[config.mk]
export PLATFORM = ihp-sg13g2
export DESIGN_NAME = abs_diff_sad_pipe
export DESIGN_NICKNAME = d
export VERILOG_FILES = /design/src/rtl/abs_diff_sad_pipe.sv
export SDC_FILE = /design/constraint.sdc
export NUM_CORES = 1
export LEC_CHECK = 0
export ABC_CLOCK_PERIOD_IN_PS = 2170
export BUFFER_PORTS_ARGS = -buffer_cell sg13g2_buf_2
export CORE_ASPECT_RATIO = 1.75
export CORE_UTILIZATION = 60
export CTS_BUF_LIST = sg13g2_buf_16
export DETAILED_ROUTE_END_ITERATION = 12
export PLACE_DENSITY_LB_ADDON = 0.12
export REMOVE_ABC_BUFFERS = 1
export SLEW_MARGIN = 30
export SYNTH_ARGS = -nofsm -noshare
export SYNTH_HDL_FRONTEND = slang
export SYNTH_SLANG_ARGS = --single-unit
[constraint.sdc]
create_clock -name clk -period 2.17 [get_ports clk]
set_input_delay 0.217 -clock clk [delete_from_list [all_inputs] [get_ports clk]]
set_output_delay 0.217 -clock clk [all_outputs]
set_load 0.05 [all_outputs]
[src/rtl/abs_diff_sad_pipe.sv]
`timescale 1ns/1ps
`default_nettype none
// ============================================================================
//  Module   : abs_diff_sad_pipe
//  Purpose  : Pipelined |a-b| on a valid/ready stream with optional LSB
//             truncation (approximate mode) and a sum-of-absolute-differences
//             mode that accumulates blocks of up to ACC_LEN pairs.
//  Revision : 1.0 - initial release
// ============================================================================
module abs_diff_sad_pipe #(
    parameter  int WIDTH      = 8,
    parameter  int ACC_LEN    = 16,
    parameter  int APPROX_LSB = 0,
    localparam int CNT_W      = $clog2(ACC_LEN),
    localparam int OUT_W      = WIDTH + CNT_W
) (
    input  logic             clk,
    input  logic             rst,
    input  logic             in_valid,
    output logic             in_ready,
    input  logic [WIDTH-1:0] in_a,
    input  logic [WIDTH-1:0] in_b,
    input  logic             in_mode,
    input  logic             in_last,
    output logic             out_valid,
    input  logic             out_ready,
    output logic [OUT_W-1:0] out_data,
    output logic             out_sign,
    output logic [CNT_W:0]   out_count
);

    // Clears the APPROX_LSB low bits of each operand in approximate builds.
    localparam logic [WIDTH-1:0] c_lsb_mask = {WIDTH{1'b1}} << APPROX_LSB;
    localparam logic [CNT_W-1:0] c_blk_max  = CNT_W'(ACC_LEN - 1);

    logic             w_adv;
    logic             w_xfer;
    logic             w_eff_mode;
    logic             w_eff_last;
    logic [WIDTH-1:0] w_a_m;
    logic [WIDTH-1:0] w_b_m;
    logic             w_lt;
    logic [WIDTH-1:0] w_diff;

    logic [CNT_W-1:0] r_blk_cnt;
    logic             r_blk_mode;

    logic [WIDTH-1:0] r_s1_a;
    logic [WIDTH-1:0] r_s1_b;
    logic             r_s1_mode;
    logic             r_s1_last;
    logic             r_s1_valid;

    logic [WIDTH-1:0] r_s2_diff;
    logic             r_s2_sign;
    logic             r_s2_mode;
    logic             r_s2_last;
    logic             r_s2_valid;

    logic [OUT_W-1:0] r_acc;
    logic [CNT_W:0]   r_acc_cnt;
    logic             r_out_valid;
    logic [OUT_W-1:0] r_out_data;
    logic             r_out_sign;
    logic [CNT_W:0]   r_out_count;

    // Whole pipeline advances together; a stalled output freezes every stage.
    assign w_adv    = !r_out_valid || out_ready;
    assign in_ready = w_adv;
    assign w_xfer   = in_valid && w_adv;

    // Mode is latched at block start so mid-block toggles are ignored.
    assign w_eff_mode = (r_blk_cnt == '0) ? in_mode : r_blk_mode;
    assign w_eff_last = w_eff_mode ? (in_last || (r_blk_cnt == c_blk_max)) : 1'b1;

    assign w_a_m = in_a & c_lsb_mask;
    assign w_b_m = in_b & c_lsb_mask;

    // Unsigned magnitude: subtract the smaller operand from the larger one.
    assign w_lt   = (r_s1_a < r_s1_b);
    assign w_diff = w_lt ? (r_s1_b - r_s1_a) : (r_s1_a - r_s1_b);

    // Block tracker: counts accepted beats within the current SAD block.
    always_ff @(posedge clk) begin
        if (rst) begin
            r_blk_cnt  <= '0;
            r_blk_mode <= 1'b0;
        end else if (w_xfer) begin
            if (r_blk_cnt == '0) begin
                r_blk_mode <= in_mode;
            end
            if (w_eff_last) begin
                r_blk_cnt <= '0;
            end else begin
                r_blk_cnt <= r_blk_cnt + 1'b1;
            end
        end
    end

    // Stage 1: register masked operands and block control.
    always_ff @(posedge clk) begin
        if (rst) begin
            r_s1_a     <= '0;
            r_s1_b     <= '0;
            r_s1_mode  <= 1'b0;
            r_s1_last  <= 1'b0;
            r_s1_valid <= 1'b0;
        end else if (w_adv) begin
            r_s1_a     <= w_a_m;
            r_s1_b     <= w_b_m;
            r_s1_mode  <= w_eff_mode;
            r_s1_last  <= w_eff_last;
            r_s1_valid <= w_xfer;
        end
    end

    // Stage 2: register the absolute difference and its sign.
    always_ff @(posedge clk) begin
        if (rst) begin
            r_s2_diff  <= '0;
            r_s2_sign  <= 1'b0;
            r_s2_mode  <= 1'b0;
            r_s2_last  <= 1'b0;
            r_s2_valid <= 1'b0;
        end else if (w_adv) begin
            r_s2_diff  <= w_diff;
            r_s2_sign  <= w_lt;
            r_s2_mode  <= r_s1_mode;
            r_s2_last  <= r_s1_last;
            r_s2_valid <= r_s1_valid;
        end
    end

    // Output stage: emit per-sample results or accumulate and emit block SADs.
    always_ff @(posedge clk) begin
        if (rst) begin
            r_acc       <= '0;
            r_acc_cnt   <= '0;
            r_out_valid <= 1'b0;
            r_out_data  <= '0;
            r_out_sign  <= 1'b0;
            r_out_count <= '0;
        end else if (w_adv) begin
            r_out_valid <= 1'b0;
            if (r_s2_valid) begin
                if (!r_s2_mode) begin
                    r_out_data  <= OUT_W'(r_s2_diff);
                    r_out_sign  <= r_s2_sign;
                    r_out_count <= (CNT_W+1)'(1);
                    r_out_valid <= 1'b1;
                end else if (!r_s2_last) begin
                    r_acc     <= r_acc + OUT_W'(r_s2_diff);
                    r_acc_cnt <= r_acc_cnt + 1'b1;
                end else begin
                    r_out_data  <= r_acc + OUT_W'(r_s2_diff);
                    r_out_count <= r_acc_cnt + 1'b1;
                    r_out_sign  <= 1'b0;
                    r_out_valid <= 1'b1;
                    r_acc       <= '0;
                    r_acc_cnt   <= '0;
                end
            end
        end
    end

    assign out_valid = r_out_valid;
    assign out_data  = r_out_data;
    assign out_sign  = r_out_sign;
    assign out_count = r_out_count;

endmodule
`default_nettype wire
# After elaboration in Yosys (flattened, before gate mapping)
# Index checks and enable logic that the tools add are counted.
dict set report totals {
  register_bits 72
  inputBits 22
  elab_cells 48
}
dict set report op_classes {
  add_sub_neg 5
  order_cmp 1
  n_eq_ne 2
  n_mux 15
  n_reduce_logical 7
}
# cell count
set op_table {}
lappend op_table {{two-way mux 12 bit} 3}
lappend op_table {{subtractor 8 bit} 2}
lappend op_table {{two-way mux 5 bit} 3}
lappend op_table {{adder 12 x 8 -> 12 bit} 1}
lappend op_table {{less-than comparator 8 bit} 1}
lappend op_table {{two-way mux 8 bit} 1}
lappend op_table {{two-way mux 1 bit} 7}
lappend op_table {{AND reduction 3 bit} 2}
lappend op_table {{adder 5 x 1 -> 5 bit (second input constant)} 1}
lappend op_table {{adder 4 x 1 -> 4 bit (second input constant)} 1}
lappend op_table {{equality test 4 bit (second input constant)} 1}
lappend op_table {{logical NOT 4 bit} 1}
lappend op_table {{two-way mux 4 bit} 1}
lappend op_table {{logical OR 1 bit} 2}
lappend op_table {{!= test 2 x 1 -> 1 bit (second input constant)} 1}
lappend op_table {{logical AND 1 bit} 1}
lappend op_table {{logical NOT 1 bit} 1}

# Logic depth before layout (Yosys ltp)
dict set report logic_depth {
  depth_word 4
  ltp_mapped 10
  mapped_depth_nobuf 8
}

# Least setup slack after synthesis
# OpenSTA, ideal clock, no wires.
dict set report synth_timing {
  path_type {reg-to-reg}
  start {reg r_s1_b[1]}
  end {reg r_s2_diff[4]}
  t_arrival_ps 1448
  required_time_ps 2035
  setup_slack_ps 587
  path_stages_with_launch 9
  synth_period_minus_slack_ps 1583
  cell_sequence {dfrbpq_1 -> nand2b_2 -> a221oi_1 -> o21ai_1 -> o21ai_1 -> a21oi_2 -> o21ai_1 -> mux2_2 -> nor4_2}
}
dict set report synth_via {
  elab_chain_len 2
  elab_cells_between_ends 4
}
# item line
set synth_rtl {}
lappend synth_rtl {{start, declared} 49} ;# logic [WIDTH-1:0] r_s1_b;
lappend synth_rtl {{start signal, assigned} 110} ;# r_s1_b <= w_b_m;
lappend synth_rtl {{subtractor 8 bit / less-than comparator 8 bit (equally long branches)} {81, 80}}
lappend synth_rtl {{two-way mux 8 bit *} 81} ;# assign w_diff = w_lt ? (r_s1_b - r_s1_a) : (r_s1_a - r_s1_b);
lappend synth_rtl {{end signal, assigned} 126} ;# r_s2_diff <= w_diff;
lappend synth_rtl {{end, declared} 54} ;# logic [WIDTH-1:0] r_s2_diff;
# Every way passes the cells marked *; elsewhere a longest branch is shown, timed or not.
# A chain may end at the register's enable or synchronous reset.

# Final worst setup path
dict set report layout_timing {
  start {reg r_s1_b[0]}
  end {reg r_s2_diff[4]}
}
# Same word-level chain as after synthesis.

==> out/results.txt <==
Sequential element share of the synthesized area: 42.6%
Main synth FF type: dfrbpq_1
Power, Total: 3.81 mW
First-pass GRT wire length: 25.6 mm
#FFs+latches synth: 72
Post-cts resize count: 0
CP endpoint kind: flip-flop
Nets: 730
Total core area: 0.0134 mm^2
Yosys cell types: 36
Cells after Synth: 583
DP Cell Count: 689
Port Buffer Count: 41
R2R cell count: 8
WP data required: 2.25 ns
DR WL/cell: 21.7 um
Final cell count without fillers: 714
Startpoint Class: flip-flop
Worst Hold Depth: 3
Failing checks: fanout limit
Tap cells: 0
Most common library cell in the layout ignoring fill and taps: nand2_1
Slew HR: 85.7%
Period utilization: 85.2%
R2R setup slack: 0.32 ns
Largest net degree at the start of global routing: 17
Skew final: 0.00788 ns
WHS Endpoint: r_s1_b[0]
Die area: 0.0236 mm^2
Lkg Pwr: 269 nW
Worst-Skew Late Latency: 0.21 ns
Yosys synthesis warning count: 1
TritonCTS clock tree: built
CTS sink cnt: 72
Status: finished, violations left
Htree depth: 4
First DRT Iteration DRCs: 373
Slew @ Worst Pin: 0.357 ns
Number of global-route vias before repair: 4191
Die Span Y: 190 um
Antenna violations before repair: 0
Total Routing Usage GR: 9.44%
Final Hold Fails: 0
Worst-path fanout max: 5
Die Width: 124 um
RR Endpoint: r_s2_diff[4]
Drt pass-1 iters: 4
# diodes: 0
Worst-path clk slew: 0.02 ns
VDD IR max: 4.74 mV
Syn avg cell area: 14.2 um^2
Starting Density: 62.0%
CP Class: reg2reg
Final setup vio count: 0
Power per Cell Area: 385 mW/mm^2
# DRC: 0
Area growth, synth to finish: 19.6%
Fin crit period: 1.85 ns
RSZ-0062 raised after global routing: false
Total Wirelength: 15.5 mm
HP Start: in_b[0]
Arr. time, crit path: 1.93 ns
Number of buffers created by CTS: 17
Max Slew Vio Count: 0
IO Pins: 42
Via count: 4332
Hold/Removal Path Class: in2reg
Post-Synthesis Cell Area: 0.00827 mm^2
Remaining Overflow, GRT: 0
Clock Path Buffers: 2
CTS hold repair buffers: 0
Max-cap violations: 0
Root buf cell: buf_16
Most frequent cells in the layout: 77 x nand2_1, 72 x dfrbpq_1, 72 x tiehi
Share of layout cells above drive strength 1: 9.80%
HPWL after detailed placement: 12.0 mm
Worst reg2reg startpoint: r_s1_b[0]
Max-fanout violation count: 1
Fmax: 0.541 GHz
Post-CTS setup buffers: 0
Routability congestion estimate: 0.482
Drt via density: 6.07
# rows: 40
DRT antenna net count: 0
## power breakdown
group | total [mW] | switching, mW | internal (mW)
Combinational | 0.314 | 0.193 | 0.121
Sequential | 1.90 | 0.0388 | 1.86
Clock | 1.60 | 0.459 | 1.14
Total | 3.81 | 0.690 | 3.12
## cell families (layout without fill, tap and decap cells)
group,Yosys count,after routing,synth area share [%]
compound gates,159,159,19.1
xor+xnor,19,19,3.33
mux,11,11,2.48
simple gates,261,261,27.1
other cells,1,72,0.0877
flops,72,72,42.6
buf+inv,60,120,5.33
## area by class of cell
type,count,area [um^2]
clock inverter,8,43.5
timing repair buffer,78,640
clock buffer,17,771
multi-input combinational,450,4300
inverter,17,92.5
tie,72,523
sequential,72,3530
fill,649,3460
## metrics by stage
step | utilization, % | area [um^2] | setup TNS [ns] | setup slack [ns] | hold WS, ns
after floorplan | - | 8440 | -25.14 | -0.613 | 0.268
after global placement | 68.0 | 9080 | 0 | 0.466 | 0.278
after CTS | 74.1 | 9900 | 0 | 0.350 | 0.168
after detailed placement | 68.0 | 9080 | 0 | 0.372 | 0.289
after global routing | 74.1 | 9900 | 0 | 0.206 | 0.176
final | 74.1 | 9900 | 0 | 0.322 | 0.183
## sequential cells by signal, indices dropped and copies added (netlist names), 4 cells and up
name	cells
r_s1_b	8
r_s1_a	8
out_count	5
r_s2_diff	8
r_blk_cnt	4
out_data	12
r_acc	12
r_acc_cnt	5
## critical path, cell delays in order, from the launching register on
cell and delay [ns]:
dfrbpq_1 0.19, nor2b_2 0.12, a221oi_1 0.33, nor2_1 0.14
o21ai_1 0.22, a21oi_2 0.15, o21ai_1 0.22, mux2_2 0.23
nor4_2 0.13
## metal layers
layer,global-route usage [%],wire [um],share of wire (%),vias to the layer above
Metal3,11.0,5150,33,202
Metal1,-,-,-,2270
Metal4,0.420,1260,8.2,0
Metal2,28.8,9060,59,1860
Metal5,0,0,0,-
## how the worst max path moves through the flow
stage,from,endpoint,cells after the start
after floorplan,out_valid,r_acc[10],7
after global placement,r_s2_diff[0],r_acc[10],8
after detailed placement,r_s2_diff[0],r_acc[10],8
after CTS,r_s1_b[0],r_s2_diff[4],8
after global routing,r_s1_b[1],r_s2_diff[4],8
final,r_s1_b[0],r_s2_diff[4],8
## synth_stat cells (3+ instances only)
cell type   n  area share (%)
inv_1      17             1.1
and3_1      5            0.77
nor2b_1    14             1.5
buf_2       3            0.33
mux2_2      3            0.72
o21ai_1    51             5.6
mux2_1      8             1.8
nand3b_1    7             1.1
nand2b_1   16             1.8
buf_1      37             3.2
xnor2_1    12             2.1
nand3_1    19             2.1
a22oi_1    17             2.2
and2_1     10             1.1
nand2_1    77             6.8
and4_1      3            0.53
or2_1       4            0.44
nor2_1     64             5.6
a21oi_1    68             7.5
nor3_1     24             2.6
xor2_1      7             1.2
dfrbpq_1   72              43
a21o_1     12             1.8
nor4_1      8             1.1
a221oi_1    9             1.6
Power figures use the tool's default switching activity.
